File: config.mk
export PLATFORM = asap7
export DESIGN_NAME = gray_sync_decoder
export DESIGN_NICKNAME = d
export VERILOG_FILES = /design/src/rtl/gray_sync_decoder.sv
export SDC_FILE = /design/constraint.sdc
export NUM_CORES = 1
export LEC_CHECK = 0
export ABC_AREA = 1
export BUFFER_PORTS_ARGS = -buffer_cell BUFx2_ASAP7_75t_R
export CAP_MARGIN = 20
export CELL_PAD_IN_SITES_DETAIL_PLACEMENT = 1
export CELL_PAD_IN_SITES_GLOBAL_PLACEMENT = 2
export CORE_MARGIN = 0.75
export CORE_UTILIZATION = 42
export CORNER = TC
export DETAILED_ROUTE_END_ITERATION = 12
export PLACE_DENSITY_LB_ADDON = 0.1
export SKIP_LAST_GASP = 1
export SYNTH_ARGS = -nofsm -noshare
export SYNTH_HDL_FRONTEND = slang
export SYNTH_SLANG_ARGS = --single-unit
File: constraint.sdc
# times in ps, capacitances in fF
create_clock -name clk -period 480 [get_ports clk]
set_clock_uncertainty 10 [all_clocks]
set_input_delay 24 -clock clk [delete_from_list [all_inputs] [get_ports clk]]
set_output_delay 24 -clock clk [all_outputs]
set_load 10 [all_outputs]
File: src/rtl/gray_sync_decoder.sv
// Brings a gray-coded count across a clock boundary, decodes it to binary and reports the
// per-cycle step, a change pulse and a sticky multi-bit-step error once the pipeline is armed.
module gray_sync_decoder #(
  parameter int unsigned W      = 4,
  parameter int unsigned N_SYNC = 2
) (
  input  logic         clk,
  input  logic         areset_n,
  input  logic [W-1:0] gray_in,
  input  logic         err_clr,
  output logic [W-1:0] bin_out,
  output logic         changed,
  output logic [W-1:0] delta,
  output logic         err,
  output logic         armed
);

  localparam int unsigned CW = $clog2(N_SYNC + 1) + 1;

  localparam logic [0:0] ST_ARM = 1'b0;
  localparam logic [0:0] ST_RUN = 1'b1;

  logic [N_SYNC-1:0][W-1:0] r_sync;
  logic [W-1:0]             r_g_prev;
  logic [W-1:0]             r_bin;
  logic                     r_changed;
  logic [W-1:0]             r_delta;
  logic                     r_err;
  logic [CW-1:0]            r_arm_cnt;
  logic [0:0]               r_state;

  logic [W-1:0] w_g_sync;
  logic [W-1:0] w_bin_sync;
  logic [W-1:0] w_bin_prev;
  logic [W-1:0] w_diff;
  logic         w_multi;
  logic         w_run;

  function automatic logic [W-1:0] gray2bin(input logic [W-1:0] g);
    logic [W-1:0] b;
    b[W-1] = g[W-1];
    for (int i = W - 2; i >= 0; i--) begin
      b[i] = b[i+1] ^ g[i];
    end
    return b;
  endfunction

  assign w_g_sync   = r_sync[N_SYNC-1];
  assign w_bin_sync = gray2bin(w_g_sync);
  assign w_bin_prev = gray2bin(r_g_prev);
  assign w_diff     = w_g_sync ^ r_g_prev;
  // Clearing the lowest set bit leaves something only if two or more bits flipped.
  assign w_multi    = (w_diff & (w_diff - W'(1))) != '0;
  assign w_run      = (r_state == ST_RUN);

  always_ff @(posedge clk or negedge areset_n) begin
    if (!areset_n) begin
      r_sync    <= '0;
      r_g_prev  <= '0;
      r_bin     <= '0;
      r_changed <= 1'b0;
      r_delta   <= '0;
      r_err     <= 1'b0;
      r_arm_cnt <= '0;
      r_state   <= ST_ARM;
    end else begin
      r_sync    <= {r_sync[N_SYNC-2:0], gray_in};
      r_g_prev  <= w_g_sync;
      r_bin     <= w_bin_sync;
      r_changed <= w_run && (w_g_sync != r_g_prev);
      r_delta   <= w_run ? (w_bin_sync - w_bin_prev) : '0;
      // A new multi-bit step takes priority over a clear in the same cycle.
      r_err     <= (w_run && w_multi) || (r_err && !err_clr);
      if (r_state == ST_ARM) begin
        if (r_arm_cnt == CW'(N_SYNC)) begin
          r_state <= ST_RUN;
        end else begin
          r_arm_cnt <= r_arm_cnt + CW'(1);
        end
      end
    end
  end

  assign bin_out = r_bin;
  assign changed = r_changed;
  assign delta   = r_delta;
  assign err     = r_err;
  assign armed   = w_run;

endmodule

* Word-level counts from Yosys, hierarchy flattened *
Cells that the tools add are included.

storage, ports and cells
  bits in registers = 26
  bits of input ports = 7
  output and inout port bits = 11
  word-level logic and storage cells = 34

cells by class
  $add $sub $neg = 3
  eq/ne operators = 2
  mux-type cells = 3
  bitwise logic cells = 10
  reduce and logical (&&, ||, !) cells = 7

operators by type and width
  kind                                                                 count
  1-bit bitwise XOR                                                    6
  4-bit AND                                                            1
  4-bit two-way mux                                                    1
  4-bit != test                                                        1
  4-bit nonzero test                                                   1
  4-bit by 1-bit subtractor with 4-bit output (second input constant)  1
  4-bit subtractor                                                     1
  4-bit bitwise XOR                                                    1
  3-bit by 1-bit adder with 3-bit output (second input constant)       1
  3-bit by 2-bit == test with 1-bit output (second input constant)     1
  1-bit logical AND                                                    3
  1-bit two-way mux                                                    2
  1-bit inverter                                                       2
  2-bit AND reduction                                                  1
  1-bit zero test                                                      1
  1-bit logical OR                                                     1

* Longest topological paths before layout *
Gate-level depths: netlist of run 1.

  depth in word-level cells = 6
  mapped depth = 9
  depth with buffers taken out = 9

* Least setup slack after synthesis of run 1 *
No wires, ideal clock.

  path kind = reg-to-reg
  from = reg r_sync (netlist bit w_g_sync[3])
  to = reg r_delta[1], in the netlist delta[1]
  library setup time = 23.1 ps
  arrival time = 266.5 ps
  required time = 446.9 ps
  setup slack = 180.4 ps
  cell stages (with the launch flop) = 8
  path buffers = 0
  period minus slack after synthesis = 299.6 ps
  path through = DFFASRHQNx1 > XOR2x2 > NAND2x1 > AOI21x1 > NOR2x1 > NAND2x1 > FAx1 > NOR2x1

on the way
  word-level cells in the longest chain between the ends = 5

RTL lines
  item                     RTL line  RTL
  start, declared          23        logic [N_SYNC-1:0][W-1:0] r_sync;
  start signal, assigned   67        r_sync <= {r_sync[N_SYNC-2:0], gray_in};
  1-bit bitwise XOR (*)    43        b[i] = b[i+1] ^ g[i];
  named net w_bin_sync[2]  33        logic [W-1:0] w_bin_sync;
  1-bit bitwise XOR (*)    43
  1-bit bitwise XOR        43
  4-bit subtractor (*)     71        r_delta <= w_run ? (w_bin_sync - w_bin_prev) : '0;
  4-bit two-way mux (*)    71
  end signal, assigned     71
  end, declared            27        logic [W-1:0] r_delta;

Mark *: on every way through the listed nets, which the timed path passes. The rest lies on a longest branch.
A chain may end at the register's enable or synchronous reset.

* Worst setup path after layout of run 1 *
Same ends and word-level chain as after synthesis.

==> results of run 1 <==
-- worst max-delay path, delay by kind of cell, from the launching register on --
kind / cells / cell delay (ps)
XOR/XNOR: 1 / 57
AO/OA/AOI/OAI: 1 / 16
flip-flops: 1 / 85
adder cells (fa/ha/maj): 1 / 52
AND/OR/NAND/NOR: 4 / 81
-- through the flow --
step	setup WS [ps]	cells	area, um^2
2_1_floorplan	180.4	148	19.48
3_3_place_gp	168.2	209	21.81
3_5_place_dp	161.9	209	21.81
4_1_cts	156.0	229	23.40
5_1_grt	142.9	229	23.40
6_report	157.8	229	23.40
-- where the power goes --
part	internal (W)	switching, W	leakage (nW)
sequential	0.0000562	0.00000335	4.53
combinational	0.0000171	0.0000350	8.88
clock	0.0000152	0.0000181	0.512
total	0.0000885	0.0000564	13.9
-- path summary, 6_finish.rpt --
kind,startpoint,endpoint,slack (ps),depth (start not counted)
setup / recovery,w_g_sync[3],delta[1],158,7
hold reg to reg,r_sync[2],w_g_sync[2],35,1
max in group asynchronous,areset_n,r_arm_cnt[2],427,3
min in group clk,gray_in[1],r_sync[1],6,4
setup reg to reg,w_g_sync[3],delta[1],158,7
hold / removal,areset_n,r_g_prev[0],3,3
-- placed cells by master, fill, tap and decap left out --
cell         count
BUFx2           36
INVx1           28
DFFASRHQNx1     25
TIEHIx1         25
AOI21x1         11
NAND2x1         11
NOR2x1           9
OAI21x1          6
XNOR2x2          5
AND2x2           4
XOR2x2           4
AO21x1           4
INVx2            2
OA21x2           2
NAND2x2          1
NOR2x2           1
XOR2x1           1
NAND3x1          1
AO32x1           1
OA22x2           1
AND3x1           1
FAx1             1
BUFx10           1
-- sequential cells by signal (all words and copies together) (netlist names) --
name       flops
delta          4
err            1
w_g_sync       4
armed          1
r_g_prev       3
r_sync         4
bin_out        4
changed        1
r_arm_cnt      3
-- routing by layer --
| layer | GRT usage, % | up-vias |
|---|---|---|
| M1 | - | 452 |
| M2 | 10.19 | 609 |
| M3 | 13.72 | 22 |
| M4 | 1.688 | 9 |
| M5 | 1.779 | 0 |
| M6 | 0 | 0 |
| M7 | 0 | - |
-- cells in the mapped netlist, types with 2 or more instances --
library cell and instances:
NAND2x1 11, INVx1 28, AND2x2 4, AO21x1 4, INVx2 2, XOR2x2 4
XNOR2x2 5, BUFx2 3, AOI21x1 11, OA21x2 2, NOR2x1 9, DFFASRHQNx1 25
OAI21x1 6
-- cell families after synthesis --
kind of cell	count (synthesis)
simple gates	28
fa+ha+maj	1
compound gates	25
buf+inv	34
flops	25
xor+xnor	10
other cells	1
-- layout make-up --
cell class | instances | area (um^2)
Fill cell | 320 | 19.29
Sequential cell | 25 | 9.477
Multi-Input combinational cell | 64 | 7.261
Timing Repair Buffer | 33 | 2.406
Tap cell | 48 | 1.400
Inverter | 30 | 1.341
Tie cell | 25 | 1.094
Clock buffer | 4 | 0.4228
-- repair_timing --
action                     CTS  global route
hold buffers                16             0
hold endpoints to repair    30             0
setup endpoints to repair    0             0
setup buffers                0             0
==> results.yml, run 1 <==
synthesis:
  synth_simple_gate_area_share_pct: 14.32
  synth_area_per_cell_um2: 0.1486
  yosys_register_bits: 25
  syn_area_um2: 18.43
  yosys.area.top_type: "DFFASRHQNx1"
  synth_compound_area_share_pct: 15.19
  async_flop_share_pct: 100.0
  yosysSeqAreaShare_pct: 51.42
  synth_comb_area_leader: "compound AO/OA/AOI/OAI gates"
  synth_ff_type: "DFFASRHQNx1"
  syn_inst: 124
  yosysWarnings: 1
  synth_cell_types: 23
  synthTopCellsByArea: "DFFASRHQNx1 51%, AOI21x1 7.0%, INVx1 6.6%"
  netlist.area_leader.share_pct: 51.42
  synthXorXnorAreaFrac_pct: 8.782
  synth_adder_area_share_pct: 1.108
clock_network:
  cts_buffer_depth: 2
  cts_buffers: 3
  htree_levels: 1
  cts-resized-gates: 0
  clk_pin_slew_ps: 43
  cts_sinks: 25
  cts_root_buf: "BUFx2"
  clk_latency_ps: 50
  cts_tree: "built"
routing:
  postRouteAntennaNets: 0
  wl_m4_um: 11
  routedWlPerCell_um: 1.210
  drc: 0
  top_layer: "M5"
  vias_per_cell: 4.769
  wl_m2_um: 102
  vias: 1092
  drt_iter0_markers: 6
  firstDrtPassIters: 2
  route.m3.wl_um: 157
  routed_wl_um: 277
pwr:
  power_density_nw_per_um2: 6193
  ir_worst_vdd_mv: 0.9766
  power_w: 0.0001449
  p_leak_nw: 13.92
die:
  pin_count: 18
  start_util_pct: 43.17
  die_w_um: 8.124
  die_height_um: 8.124
  core.rowCount: 24
  die_area_um2: 66.00
  core-area_um2: 42.69
timing:
  max_slew.worst_pin.slew_ps: 106.5
  period_share_pct: 67.12
  setup_tns_ps: 0
  fin_crit_ps: 322.2
  relSlewSlack_pct: 66.73
  setup_viol: 0
  hold_viol_final: 0
  max_clock_freq_mhz: 3104
  drv_slew: 0
  holdWs_ps: 2.839
  rsz0062_at_grt: "no"
global_routing:
  grt_first_pass_wirelength_um: 485
  grt_pass1_vias: 1211
  track_usage_pct: 5.722
  overflow: 0
  grt_max_degree: 26
worst_setup_path:
  cp_max_fo: 5
  crit_path_cell_trace: "XOR2x2 -> NAND2x1 -> AOI21x1 -> NOR2x1 -> NAND2x1 -> FAx1 -> NOR2x1"
  criticalPathCategory: "flop to flop"
  max_stage_delay_ps: 85
  cp_data_arrival_time_ps: 342
  critPathSlowestCell: "DFFASRHQNx1"
  endpoint_kind: "flop"
  required_ps: 500
  start_kind: "flop"
layout:
  diodes: 0
  nNetsFinal: 190
  syn_to_final_growth_pct: 26.98
  fin_util_pct: 54.82
  drive_gt1_share_pct: 31.49
hold_path:
  hold_path.class: "input pin to async pin"
run_status:
  status: "completed"
placed_design:
  routabilityCongestion: 0.5051
  dp_hpwl_um: 227.2
  port-buffer-count: 17
job:
  cap_violations: 0
Power figures use the tool's default switching activity.
==> run 2, diff against run 1 <==
Settings changed: ABC_AREA 1 to 0, CORE_UTILIZATION 42 to 39.
Clock period 480 ps to 322 ps, I/O delays scaled along.
==> run 2 against run 1 <==
Net effect:
- final cell count is 12% lower
- critical path depth fell by 1
- worst setup slack lost 140 ps
- sequential power grew 54%
- via count is 15% lower
- global-route usage fell by 0.50 points
- count of clock-buffer cells in the layout down 1
- sequential cell count stayed put
- synthesized cell count fell by 28%
- critical endpoint is now delta[2]
==> results.yml, run 2 <==
worst_setup_path:
  max_stage_delay_ps: 78
  r2r-end: "delta[2]"
  cp_common_cell: "XNOR2x2"
  r2r-start: "w_g_sync[3]"
  cp_max_fo: 6
  regToRegSetupSlack_ps: 19
  criticalPathCategory: "flop to flop"
  critPathSlowestCell: "DFFASRHQNx1"
  required_ps: 349
  cp_data_arrival_time_ps: 330
  endpoint_kind: "flop"
  critPathBufInv: 0
  crit_path_cell_trace: "XOR2x2 -> XNOR2x2 -> OR2x4 -> FAx1 -> XNOR2x2 -> AND2x2"
  start_kind: "flop"
  worstRegToRegCells: 6
  cp_top_family: "XOR/XNOR gates"
die:
  die_w_um: 7.851
  start_util_pct: 40.10
  core-area_um2: 39.23
  die_area_um2: 61.64
  pin_count: 18
  die_height_um: 7.851
  core.rowCount: 23
global_routing:
  grt_first_pass_wirelength_um: 397
  track_usage_pct: 5.223
  grt_pass1_vias: 954
  grt_use_m2_pct: 9.629
  use_m4_pct: 2.029
  overflow: 0
  busiest_layer: "M3"
  m3_usage_pct: 11.70
  grt_max_degree: 26
clock_network:
  cts_buffers: 3
  cts_sinks: 25
  cts-resized-gates: 0
  cts_root_buf: "BUFx2"
  cts_tree: "built"
  postCtsSetupBuffers: 0
  clk_pin_slew_ps: 45
  htree_levels: 1
  cts_buffer_depth: 2
  cts_hold_buf: 22
  clk_latency_ps: 51
layout:
  syn_to_final_growth_pct: 34.85
  final_common_cell: "BUFx2"
  n_fill_cell: 276
  drive_gt1_share_pct: 43.23
  instances_no_fill: 201
  fin_util_pct: 54.07
  nNetsFinal: 164
  diodes: 0
  final_area_um2: 21.21
  layout_common_cells: "42 x BUFx2, 25 x DFFASRHQNx1, 25 x TIEHIx1"
hold_path:
  hold_path.class: "input pin to flop"
  hold_path_end: "err"
  worstHoldPathCells: 5
  min_from: "err_clr"
timing:
  relSlewSlack_pct: 67.03
  rsz0062_at_grt: "no"
  setup_viol: 0
  max_clock_freq_mhz: 3297
  fin_crit_ps: 303.3
  holdWs_ps: 3.539
  drv_slew: 0
  setup_tns_ps: 0
  hold_viol_final: 0
  max_slew.worst_pin.slew_ps: 105.5
  period_share_pct: 94.21
synthesis:
  yosysSeqAreaShare_pct: 60.24
  async_flop_share_pct: 100.0
  syn_area_um2: 15.73
  yosysMostFrequentCell: "DFFASRHQNx1"
  synth_commonest_cells: "25 x DFFASRHQNx1, 20 x INVx1, 13 x XNOR2x2"
  yosys.area.top_type: "DFFASRHQNx1"
  yosys_register_bits: 25
  netlist.area_leader.share_pct: 60.24
  syn_inst: 89
  synth_ff_type: "DFFASRHQNx1"
  yosysWarnings: 1
  synth_area_per_cell_um2: 0.1768
  synthTopCellsByArea: "DFFASRHQNx1 60%, XNOR2x2 13%, INVx1 5.6%"
  synth_cell_types: 21
routing:
  drt_iter0_markers: 13
  routedWlPerCell_um: 1.109
  drc: 0
  routed_wl_um: 223
  vias: 925
  vias_per_cell: 4.602
  firstDrtPassIters: 2
  postRouteAntennaNets: 0
pwr:
  p_leak_nw: 12.61
  power_density_nw_per_um2: 10370
  ir_worst_vdd_mv: 2.759
placed_design:
  dp_cells: 175
  port-buffer-count: 17
  routabilityCongestion: 0.4952
  placed_area_um2: 19.30
  dp_hpwl_um: 166.2
job:
  cap_violations: 0
run_status:
  status: "completed"
run 2: worst min-delay path: cells and delay by family:
family | cells | cell delay (ps)
AOI/OAI and AO/OA | 1 | 8
buffers and inverters | 4 | 63
run 2: how the worst max path moves through the flow:
stage,end,depth (start not counted),slack (ps),startpoint
after global placement,delta[2],6,27,w_g_sync[3]
final,delta[2],6,19,w_g_sync[3]
after CTS,delta[2],6,17,w_g_sync[3]
after detailed placement,delta[2],6,23,w_g_sync[3]
after global routing,delta[2],6,9,w_g_sync[3]
after floorplan,delta[2],7,14,w_g_sync[3]
run 2: layer usage:
layer | wire (um) | part of all wire (%) | vias to the layer above
M2 | 77 | 35 | 520
M6 | 0 | 0 | 0
M3 | 118 | 53 | 32
M7 | 0 | 0 | -
M4 | 18 | 8.1 | 8
M5 | 7 | 3.1 | 0
M1 | - | - | 365
run 2: cell families (layout without fill, tap and decap cells):
kind of cell	count (synthesis)	count (layout)	synth area share, %
XOR/XNOR	16	16	16.31
AND/OR/NAND/NOR	13	13	7.507
other	1	25	0.2780
buffers and inverters	23	65	7.044
flip-flops	25	25	60.24
AO/OA/AOI/OAI	9	9	6.487
adder cells (fa/ha/maj)	2	2	2.132
run 2: power by group:
group	total, W	internal (W)	switching, W
Clock	0.0000405	0.0000113	0.0000292
Sequential	0.0000916	0.0000875	0.00000411
Combinational	0.0000879	0.0000333	0.0000545
Total	0.000220	0.000132	0.0000879
run 2: layout make-up:
type,instances,area (um^2),area share [%]
multi-input combinational,40,5.103,24.05
timing repair buffer,41,3.018,14.23
inverter,20,0.8748,4.124
tie,25,1.094,5.155
tap,46,1.341,6.323
clock inverter,1,0.08748,0.4124
sequential,25,9.477,44.67
clock buffer,3,0.2187,1.031
run 2: per-stage QoR:
step / setup WS [ps] / power, W
finish: 18.66 / 0.0002199
global route: 9.150 / 0.0002282
CTS: 17.17 / 0.0002212
detailed placement: 23.40 / 0.0001781
global placement: 26.80 / 0.0001772
floorplan: 14.37 / 0.0001637
==> run 3, diff against run 2 <==
Settings changed: CELL_PAD_IN_SITES_DETAIL_PLACEMENT 1 to 0, CELL_PAD_IN_SITES_GLOBAL_PLACEMENT 2 to 1, CORE_UTILIZATION 39 to 46.
==> run 3 against run 2 <==
Net effect:
- sequential cell count unchanged
- hold slack improved by 4.4 ps
- combinational power about the same
- via count decreased by 3.0%
- register-to-register slack got worse by 3 ps
- routed wire length decreased by 10%
- non-clock buffer count increased by 1
- sequential power about the same
- critical path type unchanged
- largest power group unchanged
- highest routed layer unchanged
==> results.yml, run 3 (same netlist as run 2, synthesis figures left out) <==
run_status:
  status: "completed"
layout:
  layout_common_cells: "43 x BUFx2, 25 x DFFASRHQNx1, 25 x TIEHIx1"
  final_area_um2: 21.17
  n_fill_cell: 161
  fin_util_pct: 64.02
  final_common_cell: "BUFx2"
  diodes: 0
  nNetsFinal: 165
  syn_to_final_growth_pct: 34.57
  instances_no_fill: 198
  drive_gt1_share_pct: 43.59
timing:
  holdWs_ps: 7.912
  setup_tns_ps: 0
  setup_viol: 0
  max_slew.worst_pin.slew_ps: 107.6
  rsz0062_at_grt: "no"
  fin_crit_ps: 306.0
  hold_viol_final: 0
  max_clock_freq_mhz: 3268
  drv_slew: 0
  period_share_pct: 95.03
  relSlewSlack_pct: 66.39
clock_network:
  cts_root_buf: "BUFx2"
  cts_buffers: 3
  cts_sinks: 25
  clk_pin_slew_ps: 46
  postCtsSetupBuffers: 0
  htree_levels: 1
  cts_tree: "built"
  cts-resized-gates: 0
  cts_buffer_depth: 2
  cts_hold_buf: 22
  clk_latency_ps: 51
routing:
  vias: 897
  wl_m2_um: 74
  routed_wl_um: 200
  postRouteAntennaNets: 0
  drt_iter0_markers: 15
  wl_m4_um: 12
  vias_per_cell: 4.530
  route.m3.wl_um: 107
  top_layer: "M5"
  firstDrtPassIters: 2
  drc: 0
  routedWlPerCell_um: 1.010
die:
  core.rowCount: 21
  die_area_um2: 53.99
  die_w_um: 7.348
  start_util_pct: 47.58
  pin_count: 18
  die_height_um: 7.348
  core-area_um2: 33.07
pwr:
  intPower_w: 0.0001322
  p_seq_share_pct: 41.7
  pwr-share-clk_pct: 18.3
  p_sw_share_pct: 39.73
  power_density_nw_per_um2: 10360
  p_comb_share_pct: 40.0
  p_switching_w: 0.00008715
  p_leak_nw: 12.67
  ir_worst_vdd_mv: 6.631
worst_setup_path:
  cp_max_fo: 6
  endpoint_kind: "flop"
  criticalPathCategory: "flop to flop"
  start_kind: "flop"
  max_stage_delay_ps: 78
  required_ps: 347
  cp_data_arrival_time_ps: 331
  critPathBufInv: 0
  cp_top_family: "XOR/XNOR gates"
  critPathSlowestCell: "DFFASRHQNx1"
  crit_path_cell_trace: "XOR2x2 -> XNOR2x2 -> OR2x4 -> FAx1 -> XNOR2x2 -> AND2x2"
  cp_common_cell: "XNOR2x2"
job:
  cap_violations: 0
placed_design:
  port-buffer-count: 17
  dp_hpwl_um: 144.3
  dp_cells: 171
  placed_area_um2: 19.19
  routabilityCongestion: 0.4616
global_routing:
  grt_max_degree: 26
  overflow: 0
  grt_pass1_vias: 851
  track_usage_pct: 5.272
  grt_first_pass_wirelength_um: 350
hold_path:
  hold_path.class: "input pin to async pin"
## run 3: worst min-delay path: stages
cell,delay [ps]
BUFx2,13
BUFx2,15
BUFx2,15
BUFx2,50
## run 3: per-layer routing
metal  GRT usage [%]  vias to the layer above
M1                 -                      367
M2             11.02                      488
M3             11.12                       33
M4             1.784                        9
M5             1.959                        0
M6                 0                        0
M7                 0                        -
## run 3: final cells by class
cell class / instances / area (um^2) / area share [%]
multi-input combinational: 40 / 5.103 / 24.10
inverter: 20 / 0.8748 / 4.132
tap: 42 / 1.225 / 5.785
tie: 25 / 1.094 / 5.165
sequential: 25 / 9.477 / 44.77
timing repair buffer: 42 / 3.091 / 14.60
clock inverter: 1 / 0.08748 / 0.4132
clock buffer: 3 / 0.2187 / 1.033
## run 3: worst paths after layout
kind / startpoint / end / slack (ps) / cells after the start
hold reg to reg: r_sync[3] / w_g_sync[3] / 35 / 1
setup / recovery: w_g_sync[3] / delta[2] / 16 / 6
min in group clk: gray_in[0] / r_sync[0] / 14 / 5
setup reg to reg: w_g_sync[3] / delta[2] / 16 / 6
hold / removal: areset_n / err / 8 / 4
max in group asynchronous: areset_n / armed / 262 / 4
## run 3: power groups by stage
| stage | Combinational [W] | Clock, W | Sequential [W] |
|---|---|---|---|
| 6_report | 0.0000877 | 0.0000401 | 0.0000915 |
| 5_1_grt | 0.0000909 | 0.0000435 | 0.0000922 |
| 2_1_floorplan | 0.0000692 | 0 | 0.0000944 |
| 3_5_place_dp | 0.0000830 | 0 | 0.0000945 |
| 3_3_place_gp | 0.0000828 | 0 | 0.0000943 |
| 4_1_cts | 0.0000878 | 0.0000410 | 0.0000917 |
## run 3: stage by stage
stage               power [W]  setup WS, ps
floorplan           0.0001637         14.37
CTS                 0.0002204         15.97
detailed placement  0.0001775         24.29
global route        0.0002267         9.779
finish              0.0002194         16.01
global placement    0.0001770         27.09
